==> src/rtl/layer1_seq.sv <==
// Layer-pass sequencer: walks N_GRP output groups of N_TAPS weight/pixel taps
// through a 10-lane MAC array and hands each group's column sums to a consumer.
//
// state  | meaning
// -------+----------------------------------------------------------
// IDLE   | waiting for start, accumulator held clear
// CLEAR  | clear accumulators, issue tap-0 addresses for group g
// ACCUM  | N_TAPS cycles feeding operands, prefetching the next tap
// DRAIN  | MAC_LAT cycles for the array pipeline, capture on the last
// OUTPUT | group presented on out_data until out_ready
// DONE   | one-cycle end-of-pass pulse
module layer1_seq #(
  parameter int N_TAPS  = 25,
  parameter int N_GRP   = 16,
  parameter int AW      = 12,
  parameter int MAC_LAT = 1
) (
  input  logic          clk,
  input  logic          reset,
  input  logic          start,
  output logic          busy,
  output logic [AW-1:0] w_addr,
  input  logic [15:0]   w_data,
  output logic [AW-1:0] p_addr,
  input  logic [159:0]  p_data,
  output logic [15:0]   mac_weight,
  output logic [159:0]  mac_pixels,
  output logic          mac_clr,
  input  logic [159:0]  mac_sum,
  output logic          out_valid,
  input  logic          out_ready,
  output logic [159:0]  out_data,
  output logic [7:0]    out_grp,
  output logic          done
);

  localparam logic [2:0] S_IDLE   = 3'd0;
  localparam logic [2:0] S_CLEAR  = 3'd1;
  localparam logic [2:0] S_ACCUM  = 3'd2;
  localparam logic [2:0] S_DRAIN  = 3'd3;
  localparam logic [2:0] S_OUTPUT = 3'd4;
  localparam logic [2:0] S_DONE   = 3'd5;

  localparam logic [7:0]    K_LAST     = 8'(N_TAPS - 1);
  localparam logic [7:0]    G_LAST     = 8'(N_GRP - 1);
  localparam logic [8:0]    N_TAPS_9   = 9'(N_TAPS);
  localparam logic [AW-1:0] TAPS_AW    = AW'(N_TAPS);
  localparam logic [2:0]    DRAIN_LOAD = 3'(MAC_LAT - 1);

  logic [2:0]    state;
  logic [7:0]    g;
  logic [7:0]    k;
  logic [2:0]    drain_cnt;
  logic [AW-1:0] w_base;

  // Addresses are registered one cycle ahead so the synchronous memories
  // deliver tap k's data exactly in ACCUM cycle k.
  always_ff @(posedge clk or negedge reset) begin
    if (!reset) begin
      state     <= S_IDLE;
      g         <= 8'd0;
      k         <= 8'd0;
      drain_cnt <= 3'd0;
      w_base    <= '0;
      w_addr    <= '0;
      p_addr    <= '0;
      out_data  <= '0;
      out_grp   <= 8'd0;
    end else begin
      case (state)
        S_IDLE: begin
          if (start) begin
            state  <= S_CLEAR;
            g      <= 8'd0;
            k      <= 8'd0;
            w_base <= '0;
            w_addr <= '0;
            p_addr <= '0;
          end
        end
        S_CLEAR: begin
          state <= S_ACCUM;
          k     <= 8'd0;
          if (N_TAPS > 1) begin
            w_addr <= w_base + AW'(1);
            p_addr <= AW'(1);
          end
        end
        S_ACCUM: begin
          if (k == K_LAST) begin
            state     <= S_DRAIN;
            drain_cnt <= DRAIN_LOAD;
          end else begin
            k <= k + 8'd1;
            if (({1'b0, k} + 9'd2) < N_TAPS_9) begin
              w_addr <= w_base + AW'(k) + AW'(2);
              p_addr <= AW'(k) + AW'(2);
            end
          end
        end
        S_DRAIN: begin
          if (drain_cnt == 3'd0) begin
            out_data <= mac_sum;
            out_grp  <= g;
            state    <= S_OUTPUT;
          end else begin
            drain_cnt <= drain_cnt - 3'd1;
          end
        end
        S_OUTPUT: begin
          if (out_ready) begin
            if (g == G_LAST) begin
              state <= S_DONE;
            end else begin
              g      <= g + 8'd1;
              w_base <= w_base + TAPS_AW;
              w_addr <= w_base + TAPS_AW;
              p_addr <= '0;
              state  <= S_CLEAR;
            end
          end
        end
        S_DONE:  state <= S_IDLE;
        default: state <= S_IDLE;
      endcase
    end
  end

  assign busy       = (state != S_IDLE);
  assign out_valid  = (state == S_OUTPUT);
  assign done       = (state == S_DONE);
  assign mac_clr    = (state == S_IDLE) || (state == S_CLEAR) || (state == S_DONE);
  assign mac_weight = (state == S_ACCUM) ? w_data : 16'd0;
  assign mac_pixels = (state == S_ACCUM) ? p_data : 160'd0;

endmodule

==> config.mk <==
export PLATFORM = ihp-sg13g2
export DESIGN_NAME = layer1_seq
export DESIGN_NICKNAME = d
export VERILOG_FILES = /design/src/rtl/layer1_seq.sv
export SDC_FILE = /design/constraint.sdc
export NUM_CORES = 1
export LEC_CHECK = 0
export BUFFER_PORTS_ARGS = -buffer_cell sg13g2_buf_2
export CORE_ASPECT_RATIO = 0.5
export CORE_MARGIN = 18
export CORE_UTILIZATION = 46
export CTS_CLUSTER_DIAMETER = 60
export CTS_CLUSTER_SIZE = 6
export DETAILED_ROUTE_END_ITERATION = 16
export PLACE_DENSITY_LB_ADDON = 0.25
export SETUP_SLACK_MARGIN = 0.15
export SYNTH_ARGS = -nofsm -noshare
export SYNTH_HDL_FRONTEND = slang
export SYNTH_SLANG_ARGS = --single-unit
==> constraint.sdc <==
create_clock -name clk -period 2 [get_ports clk]
set_clock_uncertainty 0.2 [all_clocks]
set_input_delay 0.5 -clock clk [delete_from_list [all_inputs] [get_ports clk]]
set_output_delay 0.5 -clock clk [all_outputs]
set_load 0.1 [all_outputs]
==> ihp-sg13g2_excerpts/config.mk <==
# Excerpt of ihp-sg13g2/config.mk
# A value set with ?= is a default, which the design's own settings replace.
export DONT_USE_CELLS += \
sg13g2_lgcp_1 \
sg13g2_sighold \
sg13g2_slgcp_1 \
sg13g2_dfrbp_2
export MIN_ROUTING_LAYER    ?= Metal2
export MAX_ROUTING_LAYER    ?= Metal5
==> ihp-sg13g2_excerpts/tech.lef <==
# Excerpt of ihp-sg13g2/lef/sg13g2_tech.lef
LAYER Metal1
  TYPE ROUTING ;
  DIRECTION HORIZONTAL ;
  PITCH 0.42 ;
  WIDTH 0.16 ;
END Metal1
LAYER Metal2
  TYPE ROUTING ;
  DIRECTION VERTICAL ;
  PITCH 0.48 ;
  WIDTH 0.20 ;
END Metal2
LAYER Metal3
  TYPE ROUTING ;
  DIRECTION HORIZONTAL ;
  PITCH 0.42 ;
  WIDTH 0.20 ;
END Metal3
LAYER Metal4
  TYPE ROUTING ;
  DIRECTION VERTICAL ;
  PITCH 0.48 ;
  WIDTH 0.20 ;
END Metal4
LAYER Metal5
  TYPE ROUTING ;
  DIRECTION HORIZONTAL ;
  PITCH 0.42 ;
  WIDTH 0.20 ;
END Metal5
# Excerpt of ihp-sg13g2/lef/sg13g2_stdcell.lef
SITE CoreSite
  CLASS CORE ;
  SIZE 0.48 BY 3.78 ;
END CoreSite
==> ihp-sg13g2_excerpts/setRC.tcl <==
# Excerpt of ihp-sg13g2/setRC.tcl
# kohm/um and pF/um, for estimates until the routed wires are extracted.
set_layer_rc -layer Metal2 -resistance 2.53519E-03 -capacitance 1.69121E-04
set_layer_rc -layer Metal3 -resistance 1.54329E-03 -capacitance 1.82832E-04
set_layer_rc -layer Metal4 -resistance 6.31424E-04 -capacitance 1.66454E-04
set_layer_rc -layer Metal5 -resistance 6.84051E-04 -capacitance 8.57431E-05
set_wire_rc -signal -resistance 2.07259E-03 -capacitance 1.73072E-04
set_wire_rc -clock -resistance 2.48603E-03 -capacitance 1.44812E-04
==> ihp-sg13g2_excerpts/cells.lib <==
/* Parts of the Liberty data used for synthesis and timing (excerpt, values as in the source).
   Cells: for some kinds of gate, the type with the most total area after synthesis (run 1). Some
   cells of the worst setup path after layout (run 1) are included. Some of that path's arcs have
   their delay table, with only the index points near the path's slews and loads. Other cells,
   attributes and tables are omitted. */
/* ihp-sg13g2/lib/sg13g2_stdcell_typ_1p20V_25C.lib */
library (sg13g2_stdcell_typ_1p20V_25C) {
  delay_model : table_lookup;
  capacitive_load_unit (1,pf);
  leakage_power_unit : "1pW";
  time_unit : "1ns";
  voltage_unit : "1V";
  input_threshold_pct_fall : 50;
  input_threshold_pct_rise : 50;
  nom_temperature : 25;
  nom_voltage : 1.2;
  output_threshold_pct_fall : 50;
  output_threshold_pct_rise : 50;
  slew_lower_threshold_pct_fall : 20;
  slew_lower_threshold_pct_rise : 20;
  slew_upper_threshold_pct_fall : 80;
  slew_upper_threshold_pct_rise : 80;
  operating_conditions (sg13g2_stdcell_typ_1p20V_25C) {
    process : 1;
    temperature : 25;
    voltage : 1.2;
  }
  lu_table_template (TIMING_DELAY_7x7ds1) {
    variable_1 : input_net_transition;
    variable_2 : total_output_net_capacitance;
  }
  cell (sg13g2_and2_1) {
    area : 9.072;
    cell_leakage_power : 137.61;
    pin (X) {
      direction : "output";
      function : "(A*B)";
      max_capacitance : 0.3;
    }
    pin (A) {
      direction : "input";
      capacitance : 0.00254256;
    }
    pin (B) {
      direction : "input";
      capacitance : 0.00253612;
    }
  }
  cell (sg13g2_buf_1) {
    area : 7.2576;
    pin (X) {
      direction : "output";
      function : "A";
      max_capacitance : 0.3;
      timing () {
        related_pin : "A";
        timing_sense : positive_unate;
        timing_type : combinational;
        cell_fall (TIMING_DELAY_7x7ds1) {
          index_1 ("0.0186, 0.0966");
          index_2 ("0.001, 0.0234, 0.039");
          values ( \
            "0.0526983, 0.107891, 0.142774", \
            "0.0854813, 0.142136, 0.177085" \
          );
        }
      }
    }
    pin (A) {
      direction : "input";
      capacitance : 0.00226339;
    }
  }
  cell (sg13g2_buf_2) {
    area : 9.072;
    pin (X) {
      direction : "output";
      function : "A";
      max_capacitance : 0.6;
      timing () {
        related_pin : "A";
        timing_sense : positive_unate;
        timing_type : combinational;
        cell_fall (TIMING_DELAY_7x7ds1) {
          index_1 ("0.0186, 0.0966");
          index_2 ("0.001, 0.0468");
          values ( \
            "0.0610477, 0.122568", \
            "0.0973287, 0.160149" \
          );
        }
      }
    }
    pin (A) {
      direction : "input";
      capacitance : 0.00261926;
    }
  }
  cell (sg13g2_dfrbpq_1) {
    area : 48.9888;
    cell_leakage_power : 510.516;
    pin (Q) {
      direction : "output";
      function : "IQ";
      max_capacitance : 0.3;
    }
    pin (CLK) {
      direction : "input";
      capacitance : 0.00276968;
    }
    pin (D) {
      direction : "input";
      capacitance : 0.00141962;
    }
    pin (RESET_B) {
      direction : "input";
      capacitance : 0.00508666;
    }
    ff (IQ,IQN) {
      clear : "RESET_B'";
      clocked_on : "CLK";
      next_state : "D";
    }
  }
  cell (sg13g2_dfrbpq_2) {
    area : 50.8032;
    pin (Q) {
      direction : "output";
      function : "IQ";
      max_capacitance : 0.6;
      timing () {
        related_pin : "CLK";
        timing_sense : non_unate;
        timing_type : rising_edge;
        cell_fall (TIMING_DELAY_7x7ds1) {
          index_1 ("0.0186, 0.0966");
          index_2 ("0.001, 0.0468");
          values ( \
            "0.166796, 0.229169", \
            "0.204373, 0.266674" \
          );
        }
      }
    }
    pin (CLK) {
      direction : "input";
      capacitance : 0.00277906;
    }
    pin (D) {
      direction : "input";
      capacitance : 0.00142328;
    }
    pin (RESET_B) {
      direction : "input";
      capacitance : 0.00513072;
    }
    ff (IQ,IQN) {
      clear : "RESET_B'";
      clocked_on : "CLK";
      next_state : "D";
    }
  }
  cell (sg13g2_mux2_1) {
    area : 18.144;
    cell_leakage_power : 246.339;
    pin (X) {
      direction : "output";
      function : "(!S*A0)+(S*A1)";
      max_capacitance : 0.3;
    }
    pin (A0) {
      direction : "input";
      capacitance : 0.00278055;
    }
    pin (A1) {
      direction : "input";
      capacitance : 0.00288461;
    }
    pin (S) {
      direction : "input";
      capacitance : 0.00505031;
    }
  }
  cell (sg13g2_nand2b_2) {
    area : 14.5152;
    pin (Y) {
      direction : "output";
      function : "!(!A_N*B)";
      max_capacitance : 0.6;
      timing () {
        related_pin : "A_N";
        timing_sense : positive_unate;
        timing_type : combinational;
        cell_fall (TIMING_DELAY_7x7ds1) {
          index_1 ("0.0186, 0.0966");
          index_2 ("0.001, 0.0468");
          values ( \
            "0.0842136, 0.188233", \
            "0.122387, 0.226631" \
          );
        }
      }
    }
    pin (A_N) {
      direction : "input";
      capacitance : 0.00219968;
    }
    pin (B) {
      direction : "input";
      capacitance : 0.00561566;
    }
  }
  cell (sg13g2_o21ai_1) {
    area : 9.072;
    cell_leakage_power : 126.64;
    pin (Y) {
      direction : "output";
      function : "!((A1+A2)*B1)";
      max_capacitance : 0.3;
      timing () {
        related_pin : "A1";
        timing_sense : negative_unate;
        timing_type : combinational;
        cell_rise (TIMING_DELAY_7x7ds1) {
          index_1 ("0.0186, 0.0966");
          index_2 ("0.001, 0.0234");
          values ( \
            "0.0668415, 0.223627", \
            "0.0953483, 0.256032" \
          );
        }
      }
    }
    pin (A1) {
      direction : "input";
      capacitance : 0.00337155;
    }
    pin (A2) {
      direction : "input";
      capacitance : 0.0033406;
    }
    pin (B1) {
      direction : "input";
      capacitance : 0.00320963;
    }
  }
  cell (sg13g2_or3_1) {
    area : 12.7008;
    pin (X) {
      direction : "output";
      function : "(A+B+C)";
      max_capacitance : 0.3;
      timing () {
        related_pin : "C";
        timing_sense : positive_unate;
        timing_type : combinational;
        cell_fall (TIMING_DELAY_7x7ds1) {
          index_1 ("0.0186, 0.0966");
          index_2 ("0.001, 0.0234, 0.039");
          values ( \
            "0.11264, 0.18736, 0.225768", \
            "0.141305, 0.216676, 0.254781" \
          );
        }
      }
    }
    pin (A) {
      direction : "input";
      capacitance : 0.00259423;
    }
    pin (B) {
      direction : "input";
      capacitance : 0.00252763;
    }
    pin (C) {
      direction : "input";
      capacitance : 0.00240308;
    }
  }
}
-- Word level (Yosys, flattened, before mapping)
Index checks and enable logic that the tools add are counted.
- register bits: 226
- bits in latches: 0
- RAM bits: 0
- ROM bits: 0
- word-level logic and storage cells: 78
- memories kept: 0
- add/sub/neg operators: 9
- multipliers: 0
- div/mod/pow operators: 0
- $lt $le $gt $ge: 1
- equal/unequal tests: 15
- shift-type cells: 0
- mux-type cells: 29
- bitwise operators: 0
- reductions and logical operators: 15
- operators by type and width (operator ; number):
    $mux W160 ; 1
    $mux W12 ; 9
    $pmux W12 S4 ; 2
    $mux W8 ; 4
    $pmux W12 S2 ; 1
    $pmux W8 S3 ; 1
    $mux W3 ; 7
    $add A8 B2 Y9 const B ; 2
    $add A8 B1 Y8 const B ; 2
    $mux W16 ; 1
    $pmux W8 S2 ; 1
    $pmux W3 S5 ; 1
    $ne A2 B2 Y1 const B ; 7
    $add A12 B1 Y12 const B ; 1
    $add A12 B2 Y12 const B ; 1
    $add A12 B5 Y12 const B ; 1
    $add A12 B8 Y12 ; 1
    $lt A9 B5 Y1 const B ; 1
    $eq A8 B4 Y1 const B ; 1
    $eq A8 B5 Y1 const B ; 1
    $reduce_and A4 Y1 ; 2
    $eq A3 B2 Y1 const B ; 2
    $eq A3 B3 Y1 const B ; 2
    $logic_not A3 Y1 ; 2
    other kinds (11) ; 15

-- Longest topological paths before layout
Gate-level depths: netlist (run 1).
- depth after elaboration: 5
- gate-level depth with buffers: 12
- depth with buffers taken out: 8

-- Worst setup path after synthesis (run 1)
OpenSTA, ideal clock, no wires.
- path kind: reg-to-output
- start: register state[2]
- end: output port mac_pixels[109]
- data arrival time: 1296 ps
- data required time: 1300 ps
- path slack: 4 ps
- cell stages (with the launch flop): 8
- path buffers: 4
- path through: dfrbpq_1 -> buf_1 -> nand2b_1 -> nor2_1 -> buf_2 -> buf_1 -> buf_1 -> and2_1
- cells in the longest elaborated chain, start to end: 2
- ends and longest elaborated chain (item ; RTL line ; RTL):
    start: declaration ; 50 ; logic [2:0] state;
    start signal: assignment ; 60 ; state <= S_IDLE;
    start signal: assignment ; 73 ; state <= S_CLEAR;
    start signal: assignment ; 82 ; state <= S_ACCUM;
    $eq A3 B2 Y1 ; 134 ; assign mac_pixels = (state == S_ACCUM) ? p_data : 160'd0;
    $mux W160 ; 134 ;
    end: declaration ; 27 ; output logic [159:0] mac_pixels,
No other way between the ends.

-- Worst setup path in the final report (run 1)
- start: register state[2]
- end: register drain_cnt[0]
- cells in the longest elaborated chain, start to end: 3
- ends and longest elaborated chain (item ; RTL line ; RTL):
    $eq A3 B2 Y1 ; 70 ; case (state)
    $ne A2 B2 Y1 (no source line) / $reduce_bool A2 Y1 (equally long branches) ; - ;
    $reduce_and A3 Y1 (no source line) ; - ;
    end signal: assignment ; 107 ; drain_cnt <= drain_cnt - 3'd1;
    end: declaration ; 53 ; logic [2:0] drain_cnt;
Parallel ways exist; a longest one is shown, timed or not.
A chain may end at the register's enable or synchronous reset.

-- Use of the excerpt's cells after synthesis (run 1)
- instances and area (library cell ; number ; area of all instances (sq um)):
    dfrbpq_1 ; 223 ; 10924.5
    mux2_1 ; 175 ; 3175.2
    and2_1 ; 190 ; 1723.7
    o21ai_1 ; 75 ; 680.4
    buf_1 ; 53 ; 384.7
    buf_2 ; 31 ; 281.2
    or3_1 ; 3 ; 38.1
    types not in the excerpt (30) ; 318 ; 3252.6
    all cells ; 1068 ; 20460.3

-- Slew, load and delay along the final worst setup path (run 1)
Extracted parasitics: loads include the wires, and delays are computed at the effective capacitance, not at the whole load.
- path kind: reg-to-reg
- clock arrival at the launching flip-flop: 0.2558 ns
- arc by arc (library cell ; arc ; edge in and out ; input wire delay (ns) ; slew at the input (ns) ; load (pF) ; cell delay (ns)):
    dfrbpq_2 ; CLK to Q ; rise to fall ; 0.0000 ; 0.0217 ; 0.0096 ; 0.1800
    nand2b_2 ; A_N to Y ; fall to fall ; 0.0002 ; 0.0286 ; 0.0079 ; 0.1047
    buf_1 ; A to X ; fall to fall ; 0.0001 ; 0.0426 ; 0.0035 ; 0.0689
    buf_1 ; A to X ; fall to fall ; 0.0000 ; 0.0217 ; 0.0047 ; 0.0632
    buf_2 ; A to X ; fall to fall ; 0.0001 ; 0.0244 ; 0.0128 ; 0.0796
    buf_2 ; A to X ; fall to fall ; 0.0004 ; 0.0319 ; 0.0109 ; 0.0805
    buf_1 ; A to X ; fall to fall ; 0.0002 ; 0.0294 ; 0.0046 ; 0.0660
    buf_2 ; A to X ; fall to fall ; 0.0000 ; 0.0242 ; 0.0078 ; 0.0728
    buf_1 ; A to X ; fall to fall ; 0.0001 ; 0.0250 ; 0.0042 ; 0.0632
    buf_1 ; A to X ; fall to fall ; 0.0001 ; 0.0230 ; 0.0085 ; 0.0730
    buf_1 ; A to X ; fall to fall ; 0.0001 ; 0.0352 ; 0.0053 ; 0.0704
    buf_1 ; A to X ; fall to fall ; 0.0001 ; 0.0265 ; 0.0050 ; 0.0660
    buf_2 ; A to X ; fall to fall ; 0.0000 ; 0.0254 ; 0.0099 ; 0.0762
    buf_2 ; A to X ; fall to fall ; 0.0002 ; 0.0279 ; 0.0069 ; 0.0732
    buf_1 ; A to X ; fall to fall ; 0.0001 ; 0.0240 ; 0.0064 ; 0.0683
    buf_1 ; A to X ; fall to fall ; 0.0001 ; 0.0293 ; 0.0041 ; 0.0649
    buf_1 ; A to X ; fall to fall ; 0.0000 ; 0.0230 ; 0.0038 ; 0.0614
    buf_1 ; A to X ; fall to fall ; 0.0000 ; 0.0220 ; 0.0036 ; 0.0604
    buf_1 ; A to X ; fall to fall ; 0.0000 ; 0.0213 ; 0.0054 ; 0.0646
    buf_1 ; A to X ; fall to fall ; 0.0000 ; 0.0262 ; 0.0062 ; 0.0687
    buf_2 ; A to X ; fall to fall ; 0.0001 ; 0.0286 ; 0.0140 ; 0.0832
    or3_1 ; C to X ; fall to fall ; 0.0002 ; 0.0337 ; 0.0097 ; 0.1473
    o21ai_1 ; A1 to Y ; fall to rise ; 0.0000 ; 0.0529 ; 0.0033 ; 0.0958
- data arrival time: 2.1105 ns
- data required time: 1.9259 ns
- path slack: -0.1846 ns

==> results of run 1 <==
## per-layer routing
metal | vias up | track usage [%]
Metal2 | 6811 | 47.7
Metal1 | 5573 | -
Metal3 | 1089 | 24.8
Metal4 | 56 | 2.16
Metal5 | - | 1.33
## worst reg2reg max path, stage delays in order (launching register included)
cell and delay, ps:
dfrbpq_2 180, nand2b_2 100, buf_1 70, buf_1 60
buf_2 80, buf_2 80, buf_1 70, buf_2 70
buf_1 60, buf_1 70, buf_1 70, buf_1 70
buf_2 80, buf_2 70, buf_1 70, buf_1 60
buf_1 60, buf_1 60, buf_1 60, buf_1 70
buf_2 80, or3_1 150, o21ai_1 100
## stage by stage
stage | setup slack [ps] | cell area (um^2)
3_5_place_dp | 116 | 34000
5_1_grt | -282 | 38200
4_1_cts | 18.4 | 37400
2_1_floorplan | 132 | 20800
6_report | -185 | 38200
3_3_place_gp | 174 | 34000
## layout make-up
class,count,share of cell area (%)
Clock buffer,49,5.81
Clock inverter,2,0.0427
Inverter,17,0.252
Multi-Input combinational cell,727,23.0
Sequential cell,223,28.6
Tie cell,3,0.0570
Timing Repair Buffer,924,42.2
## flip-flops by register name (all words and copies together) (netlist names)
name / flops
drain_cnt: 3
k: 8
w_base: 12
out_data: 160
g: 8
out_grp: 8
w_addr: 12
state: 3
p_addr: 9
## synthesized netlist by cell type, types with 4 or more instances
cell      instances  area (um^2)
and3_1           11          140
inv_1            16         87.1
buf_2            31          281
or2_1             5         45.4
nor3_1           18          163
o21ai_1          75          680
xor2_1            5         72.6
a221oi_1          7          102
a22oi_1          17          184
and2_1          190         1720
buf_1            53          385
xnor2_1          20          290
dfrbpq_1        223        10900
a21oi_1          40          363
nand2_1          44          319
and4_1            4         58.1
nand3_1          24          218
nand4_1          13          142
nor2_1           36          261
a21o_1           11          140
mux2_1          175         3180
buf_4            11          160
nand2b_1         14          127
## cells by family after synthesis
| group | after synthesis | share of synthesized area [%] |
|---|---|---|
| multiplexers | 176 | 15.7 |
| AND/OR/NAND/NOR | 376 | 16.6 |
| flip-flops | 223 | 53.4 |
| buffers and inverters | 117 | 5.29 |
| AO/OA/AOI/OAI | 150 | 7.18 |
| other | 1 | 0.0355 |
| XOR/XNOR | 25 | 1.77 |
## power groups by stage
stage               sequential [W]  combinational, W  clock [W]
floorplan                   0.0149           0.00876          0
finish                     0.00949            0.0270    0.00526
global route               0.00957            0.0274    0.00539
CTS                        0.00934            0.0254    0.00515
detailed placement         0.00931            0.0236          0
global placement           0.00920            0.0234          0
## final timing paths
check	end	start	slack [ps]	depth (start not counted)
max	drain_cnt[0]	state[2]	-180	22
max reg2reg	drain_cnt[0]	state[2]	-180	22
min in group asynchronous	out_data[46]	reset	410	2
min	p_addr[5]	p_addr[5]	80	1
min reg2reg	p_addr[5]	p_addr[5]	80	1
max in group asynchronous	out_data[132]	reset	660	4
## repair_timing
item / CTS / global route
resized for setup: 110 / 87
setup endpoints to repair: 200 / 302
hold buffers: 0 / 0
setup buffers: 35 / 15
pin swaps: 53 / 61
==> qor.yml, run 1 <==
outcome:
  status: "finished, violations left"
  violations: "setup timing"
floorplanning:
  floorplan.die_area_um2: 61900
  taps: 0
  die_w_um: 334
  fp.dieH_um: 185
  core_area_um2: 43900
  fp-row-count: 39
  pin_count: 712
  start_util_pct: 46.6
yosys:
  synth_cell_type_count: 37
  synth.ff_latch_count: 223
  synth_ff_type: "dfrbpq_1"
  syn_inst: 1068
  seq_area_frac_synth_pct: 53.4
  syn-cell-area_um2: 20500
  synth.avg_cell_area_um2: 19.2
  ys_warn_count: 1
finish:
  final_cells: 1945
  area_growth_pct: 86.8
  layout.nets: 2283
  post-route-util_pct: 87.1
  final_cell_mix: "562 x buf_2, 256 x buf_16, 221 x dfrbpq_1, 177 x and2_2, 175 x mux2_1"
  multi_input_area_um2: 8810
  ff_latch_area_um2: 10900
  drive_gt1_share_pct: 54.0
  diodes: 0
  fillCellCount: 1049
  final_common_cell: "buf_2"
power_and_ir_drop:
  power_w: 0.0417
  power_density_nw_per_um2: 1090
  p_leak_nw: 988
  combPwrFrac_pct: 64.6
  p_int_w: 0.0230
  vdd_ir_drop_max_v: 0.0108
  p_clk_share_pct: 12.6
  p_sw_share_pct: 44.9
  p_sw_w: 0.0187
  seqPwrFrac_pct: 22.8
route:
  via_per_inst: 6.96
  routed.top_layer: "Metal5"
  wl_um: 97000
  drtAntennaViolNets: 0
  drt-pass1-iter-count: 5
  metal4_length_um: 9930
  dr_total_vias: 13529
  dr_wl_metal3_um: 36500
  drt_iter0_markers: 1355
  wl_metal2_um: 48600
  drc: 0
  wl_per_cell_um: 49.9
timing:
  min_period_ps: 2180
  finalSetupViolations: 52
  drv_slew: 0
  fmax_mhz: 458
  finalHoldViolCount: 0
  whs_ps: 78.5
  fanout_violations: 0
  tns_ps: -2690
  rsz0062_at_grt: "yes"
  worstMarginPinSlew_ps: 335
  final.period_utilization_pct: 109
  setup_slack_ps: -185
  slew_headroom_pct: 86.7
worst_hold_path:
  hp-class: "register to register"
setup_path:
  cp.arrival_ps: 2110
  crit_slowest_cell: "dfrbpq_2"
  cpPeakStageDelay_ps: 180
  end_kind: "register"
  worstSetupPathType: "register to register"
  crit_fanout: 3
  required_ps: 1930
  crit_chain: "nand2b_2 -> buf_1 -> buf_1 -> buf_2 -> buf_2 -> buf_1 -> buf_2 -> buf_1 -> buf_1 -> buf_1 -> buf_1 -> buf_2 -> buf_2 -> buf_1 -> buf_1 -> buf_1 -> buf_1 -> buf_1 -> buf_1 -> buf_2 -> or3_1 -> o21ai_1"
  critical-path-top-delay-family: "buffers and inverters"
  cp_common_cell: "buf_1"
  crit_path_start_kind: "register"
  path_buf_inv: 19
global_route:
  grt_pass1_wl_um: 122000
  track_usage_pct: 18.3
  grt_pass1_vias: 12343
  grt-ovfl-total: 0
  antenna_found_initial: 0
  grt_max_degree: 9
clocking:
  htree_num_levels: 3
  path_clk_slew_ps: 20
  cts_buffers: 47
  cts_tree: "built"
  clk_latency_ps: 260
  root_buffer: "buf_16"
  clockBufferDepth: 3
  cts.sinks: 223
placement:
  globalplace.congestion: 0.657
  place_inst: 1844
  dp_hpwl_um: 67900
  io_buffers: 708
run:
  drv_cap: 0
Power figures use the tool's default switching activity.
==> inputs of run 2 (changes only) <==
==> constraint.sdc (replaced) <==
create_clock -name clk -period 2.5 [get_ports clk]
set_clock_uncertainty 0.2 [all_clocks]
set_input_delay 0.625 -clock clk [delete_from_list [all_inputs] [get_ports clk]]
set_output_delay 0.625 -clock clk [all_outputs]
set_load 0.1 [all_outputs]
==> qor.yml, run 2 (synthesis results as in run 1) <==
power_and_ir_drop:
  vdd_ir_drop_max_v: 0.0101  # -6.2%
  power_density_nw_per_um2: 850  # -22%
  p_leak_nw: 1040  # +4.9%
setup_path:
  required_ps: 1670  # -260 ps
  crit_fanout: 8  # +5
  end_kind: "primary output"
  cp.arrival_ps: 1440  # -670 ps
  crit_path_start_kind: "register"
  worstSetupPathType: "register to primary output"
clocking:
  cts.sinks: 223  # unchanged
  cts_tree: "built"
  clk_latency_ps: 250  # about the same
  holdBufCountCts: 0  # unchanged
  clockBufferDepth: 3  # unchanged
  root_buffer: "buf_16"
  cts_buffers: 47  # unchanged
  path_clk_slew_ps: 20  # about the same
  htree_num_levels: 3  # unchanged
route:
  dr_total_vias: 12051  # -11%
  drtAntennaViolNets: 0  # unchanged
  via_per_inst: 6.44  # -7.4%
  drc: 0  # unchanged
  drt-pass1-iter-count: 5  # unchanged
  wl_um: 82800  # -15%
  wl_per_cell_um: 44.3  # -11%
  drt_iter0_markers: 874  # -35%
finish:
  final_common_cell: "buf_2"
  layout.nets: 2207  # -3.3%
  area_growth_pct: 74.2
  top_register: "out_data"
  drive_gt1_share_pct: 43.7  # -10 points
  final_cells: 1871  # -3.8%
  largest_reg_flops: 160  # unchanged
  reg_top3: "out_data x160, w_addr x12, w_base x12"
  final_cell_mix: "555 x buf_2, 222 x buf_16, 221 x dfrbpq_1, 175 x mux2_1, 172 x and2_1"
  fillCellCount: 1405  # +34%
placement:
  dp_slack_ps: 262  # +147 ps
  globalplace.congestion: 0.687  # +4.7%
  place_inst: 1817  # -1.5%
  io_buffers: 708  # unchanged
  dp_hpwl_um: 67800  # -0.12%
floorplanning:
  start_util_pct: 46.6  # unchanged
  fp-row-count: 39  # unchanged
  floorplan.die_area_um2: 61900  # unchanged
  core_area_um2: 43900  # unchanged
  pin_count: 712  # unchanged
  die_w_um: 334  # unchanged
  fp.dieH_um: 185  # unchanged
  taps: 0  # unchanged
global_route:
  antenna_found_initial: 1  # +1
  grt_pass1_wl_um: 112000  # -8.6%
  track_usage_pct: 16.6  # -1.7 points
  grt_pass1_vias: 11809  # -4.3%
  grt_max_degree: 9  # unchanged
  grt-ovfl-total: 0  # unchanged
timing:
  min_period_ps: 2270
  fanout_violations: 0  # unchanged
  finalHoldViolCount: 0  # unchanged
  setup_slack_ps: 231  # +416 ps
  fmax_mhz: 441
  worstMarginPinSlew_ps: 523  # +188 ps
  tns_ps: 0  # +2690 ps
  final.period_utilization_pct: 90.7
  slew_headroom_pct: 79.1  # -7.5 points
  whs_ps: 81.0  # +2.50 ps
  drv_slew: 0  # unchanged
  finalSetupViolations: 0  # -100%
  rsz0062_at_grt: "yes"
run:
  drv_cap: 0  # unchanged
worst_hold_path:
  hp-class: "register to register"
outcome:
  status: "finished clean"
==> run 2: cell count changes in the layout (fill, tap and decap cells not counted), sizes merged <==
cell / delta
buf: -76
antennanp: +2
==> run 2: worst paths after layout <==
check                           slack (ps)  cells past startpoint  startpoint         endpoint
worst min register to register          80                      1   p_addr[7]        p_addr[7]
worst max register to register         370                      9        g[1]             g[3]
max in group asynchronous              960                      4       reset     out_data[97]
worst max-delay path                   230                      8    state[2]  mac_pixels[140]
worst min-delay path                    80                      1   p_addr[7]        p_addr[7]
min in group asynchronous              460                      1       reset      out_data[4]
==> run 2: power breakdown <==
group / total (W) / switching, W / internal, W
registers: 0.00749 / 0.000616 / 0.00687
logic: 0.0187 / 0.0121 / 0.00662
clock network: 0.00409 / 0.00124 / 0.00285
==> run 2: what timing repair did <==
action | 4_1_cts | 5_1_grt
setup endpoints to repair | 109 | 92
endpoints found under the hold margin | 0 | 0
setup buffers | 1 | 0
pin swaps | 0 | 0
gates resized for setup | 11 | 30
gates cloned | 0 | 0
==> run 2: final cells by class <==
| cell class | instances | area (um^2) | area share, % |
|---|---|---|---|
| clock inverters | 2 | 16.3 | 0.0458 |
| multi-input cells | 727 | 8500 | 23.9 |
| repair buffers | 848 | 13800 | 38.8 |
| flip-flops and latches | 223 | 10900 | 30.7 |
| tie cells | 3 | 21.8 | 0.0611 |
| clock buffers | 49 | 2220 | 6.24 |
| inverters | 17 | 94.3 | 0.265 |
| diodes | 2 | 10.9 | 0.0305 |
==> run 2: per-layer routing <==
layer,vias up,GRT usage (%),wire [um]
Metal1,5428,-,-
Metal2,5999,42.8,44200
Metal3,580,23.0,32300
Metal4,44,1.28,4520
Metal5,-,1.62,1790
==> run 2: stage by stage <==
stage / utilization (%) / area (um^2) / power, W
2_1_floorplan: - / 20500 / 0.0187
3_3_place_gp: 75.9 / 33300 / 0.0256
5_1_grt: 81.2 / 35600 / 0.0309
6_report: 81.2 / 35600 / 0.0303
4_1_cts: 81.0 / 35500 / 0.0301
3_5_place_dp: 75.9 / 33300 / 0.0258
==> run 2: worst max-delay path, cell delays in order, from the launching register on <==
cell	delay [ps]
dfrbpq_2	210
nand2b_2	140
nor2_2	90
buf_8	110
buf_2	120
buf_2	130
buf_2	140
and2_2	160
buf_16	100
==> inputs of run 3 (changes only) <==
--- a/config.mk
+++ b/config.mk
@@ -5,6 +5,7 @@
 export SDC_FILE = /design/constraint.sdc
 export NUM_CORES = 1
 export LEC_CHECK = 0
+export ABC_AREA = 1
 export BUFFER_PORTS_ARGS = -buffer_cell sg13g2_buf_2
 export CORE_ASPECT_RATIO = 0.5
 export CORE_MARGIN = 18
==> qor.yml, run 3 <==
timing:
  whs_ps: 69.2  # -11.7 ps
  tns_ps: 0  # unchanged
  finalSetupViolations: 0  # unchanged
  final.period_utilization_pct: 92.4  # +1.6 points
  slew_headroom_pct: 85.8  # +6.6 points
  fmax_mhz: 433  # -1.7%
  min_period_ps: 2310  # +40.2 ps
  rsz0062_at_grt: "yes"
  fanout_violations: 0  # unchanged
  worstMarginPinSlew_ps: 357  # -166 ps
  drv_slew: 0  # unchanged
  finalHoldViolCount: 0  # unchanged
floorplanning:
  fp-row-count: 38  # -2.6%
  die_w_um: 326  # -2.5%
  taps: 0  # unchanged
  pin_count: 712  # unchanged
  floorplan.die_area_um2: 59000  # -4.7%
  start_util_pct: 46.5  # -0.16 points
  fp.dieH_um: 181  # -2.3%
  core_area_um2: 41600  # -5.2%
finish:
  final_common_cell: "buf_2"
  fillCellCount: 1567  # +12%
  layout.nets: 2161  # -2.1%
  post-route-util_pct: 74.6  # -6.7 points
  reg_top3: "out_data x160, w_addr x12, w_base x12"
  top_register: "out_data"
  final_cell_mix: "600 x buf_2, 223 x dfrbpq_1, 164 x mux2_1, 131 x nor2b_1, 84 x buf_16"
  drive_gt1_share_pct: 48.2  # +4.6 points
  multi_input_area_um2: 7650  # -10%
  final_area_um2: 31000  # -13%
  ff_latch_area_um2: 10900  # about the same
  diodes: 0  # -2
  largest_reg_flops: 160  # unchanged
  area_growth_pct: 60.5
yosys:
  syn_inst: 1009  # -5.5%
  synthTopCellsByArea: "dfrbpq_1 57%, mux2_1 15%, nor2b_1 8.7%"
  seq_area_frac_synth_pct: 56.5  # +3.1 points
  synth_ff_type: "dfrbpq_1"
  synth_cell_type_count: 32  # -14%
  synth.avg_cell_area_um2: 19.1  # about the same
  yosysMostFrequentCell: "dfrbpq_1"
  synth_commonest_cells: "223 x dfrbpq_1, 185 x nor2b_1, 164 x mux2_1"
  synth_top_area_share_pct: 56.5  # +3.1 points
  synth.ff_latch_count: 223  # unchanged
  syn-cell-area_um2: 19300  # -5.6%
  yosysTopAreaCell: "dfrbpq_1"
  ys_warn_count: 1  # unchanged
clocking:
  clockBufferDepth: 3  # unchanged
  htree_num_levels: 3  # unchanged
  cts_tree: "built"
  cts.sinks: 223  # unchanged
  path_clk_slew_ps: 20  # about the same
  root_buffer: "buf_16"
  clk_latency_ps: 250  # about the same
  cts_buffers: 47  # unchanged
setup_path:
  crit_path_start_kind: "register"
  required_ps: 1670  # about the same
  crit_fanout: 8  # unchanged
  crit_slowest_cell: "dfrbpq_1"
  worstSetupPathType: "register to primary output"
  path_buf_inv: 6  # +1
  end_kind: "primary output"
  crit_chain: "inv_1 -> nor3_2 -> inv_4 -> buf_2 -> buf_2 -> buf_4 -> nor2b_1 -> buf_8"
  cp.arrival_ps: 1480  # +40 ps
  critical-path-top-delay-family: "buffers and inverters"
  cp_common_cell: "buf_2"
  cpPeakStageDelay_ps: 220  # about the same
global_route:
  antenna_found_initial: 0  # -1
  grt-ovfl-total: 0  # unchanged
  grt_pass1_vias: 10590  # -10%
  grt_pass1_wl_um: 89100  # -20%
  grt_max_degree: 9  # unchanged
  track_usage_pct: 13.3  # -3.3 points
outcome:
  status: "finished clean"
power_and_ir_drop:
  p_leak_nw: 1040  # +0.20%
  p_clk_share_pct: 14.7  # +1.2 points
  combPwrFrac_pct: 57.2  # -4.6 points
  power_w: 0.0275  # -9.4%
  power_density_nw_per_um2: 885  # +4.2%
  p_sw_w: 0.0131  # -6.3%
  seqPwrFrac_pct: 28.0  # +3.3 points
  p_int_w: 0.0144  # -12%
  vdd_ir_drop_max_v: 0.0139  # +38%
  p_sw_share_pct: 47.6  # +1.6 points
route:
  drc: 0  # unchanged
  drt_iter0_markers: 699  # -20%
  dr_total_vias: 10803  # -10%
  via_per_inst: 5.93  # -8.0%
  drtAntennaViolNets: 0  # unchanged
  wl_per_cell_um: 36.2  # -18%
  wl_um: 66000  # -20%
  drt-pass1-iter-count: 5  # unchanged
worst_hold_path:
  hp-class: "register to register"
placement:
  postPlaceCellArea_um2: 27500  # -17%
  globalplace.congestion: 0.729  # +6.1%
  io_buffers: 708  # unchanged
  dp_hpwl_um: 52900  # -22%
run:
  drv_cap: 0  # unchanged
## run 3: cell families (layout without fill, tap and decap cells)
group                     count (synthesis)  in the layout  synth area share [%]
AOI/OAI and AO/OA                       100            100                  4.96
xor gates and xnor gates                 17             17                  1.28
buffers and inverters                   134            946                  4.83
DFF                                     223            223                  56.5
muxes                                   164            164                  15.4
other                                     1              3                0.0376
and+or+nand+nor                         370            370                  17.0
## run 3: final cells by class
class	count	area share [%]
multi-input combinational	651	24.7
sequential	223	35.2
inverter	73	1.33
timing repair buffer	822	31.5
clock inverter	2	0.0527
clock buffer	49	7.17
tie	3	0.0702
## run 3: layer usage
layer   routed length, um  share of wire [%]  global-route usage [%]
Metal5                 70               0.11                  0.0288
Metal4               3240                4.9                   0.539
Metal3              24900                 38                    17.9
Metal2              37900                 57                    36.8
## run 3: final timing paths
kind / start / end / slack (ps) / cells after the start
min in group asynchronous: reset / out_data[93] / 490 / 1
min: p_addr[5] / p_addr[5] / 70 / 1
max: state[1] / mac_pixels[30] / 190 / 8
min reg2reg: p_addr[5] / p_addr[5] / 70 / 1
max reg2reg: state[1] / g[1] / 530 / 10
max in group asynchronous: reset / out_data[45] / 1010 / 4
## run 3: stage by stage
stage | cells | setup WS, ps
2_1_floorplan | 1011 | 235
3_3_place_gp | 1771 | 456
3_5_place_dp | 1771 | 362
4_1_cts | 1822 | 108
5_1_grt | 1823 | 67.2
6_report | 1823 | 191
## run 3: power groups by stage
stage	Combinational, W	Sequential [W]	Clock [W]
5_1_grt	0.0161	0.00782	0.00422
3_3_place_gp	0.0147	0.00768	0
3_5_place_dp	0.0148	0.00773	0
2_1_floorplan	0.00634	0.0124	0
6_report	0.0157	0.00770	0.00404
4_1_cts	0.0151	0.00771	0.00408
## run 3: timing repair
action	in CTS	in global routing
resized for setup	63	162
pin swaps	0	1
setup endpoints to repair	66	125
setup buffers	0	1
hold buffers	0	0
endpoints found under the hold margin	0	0
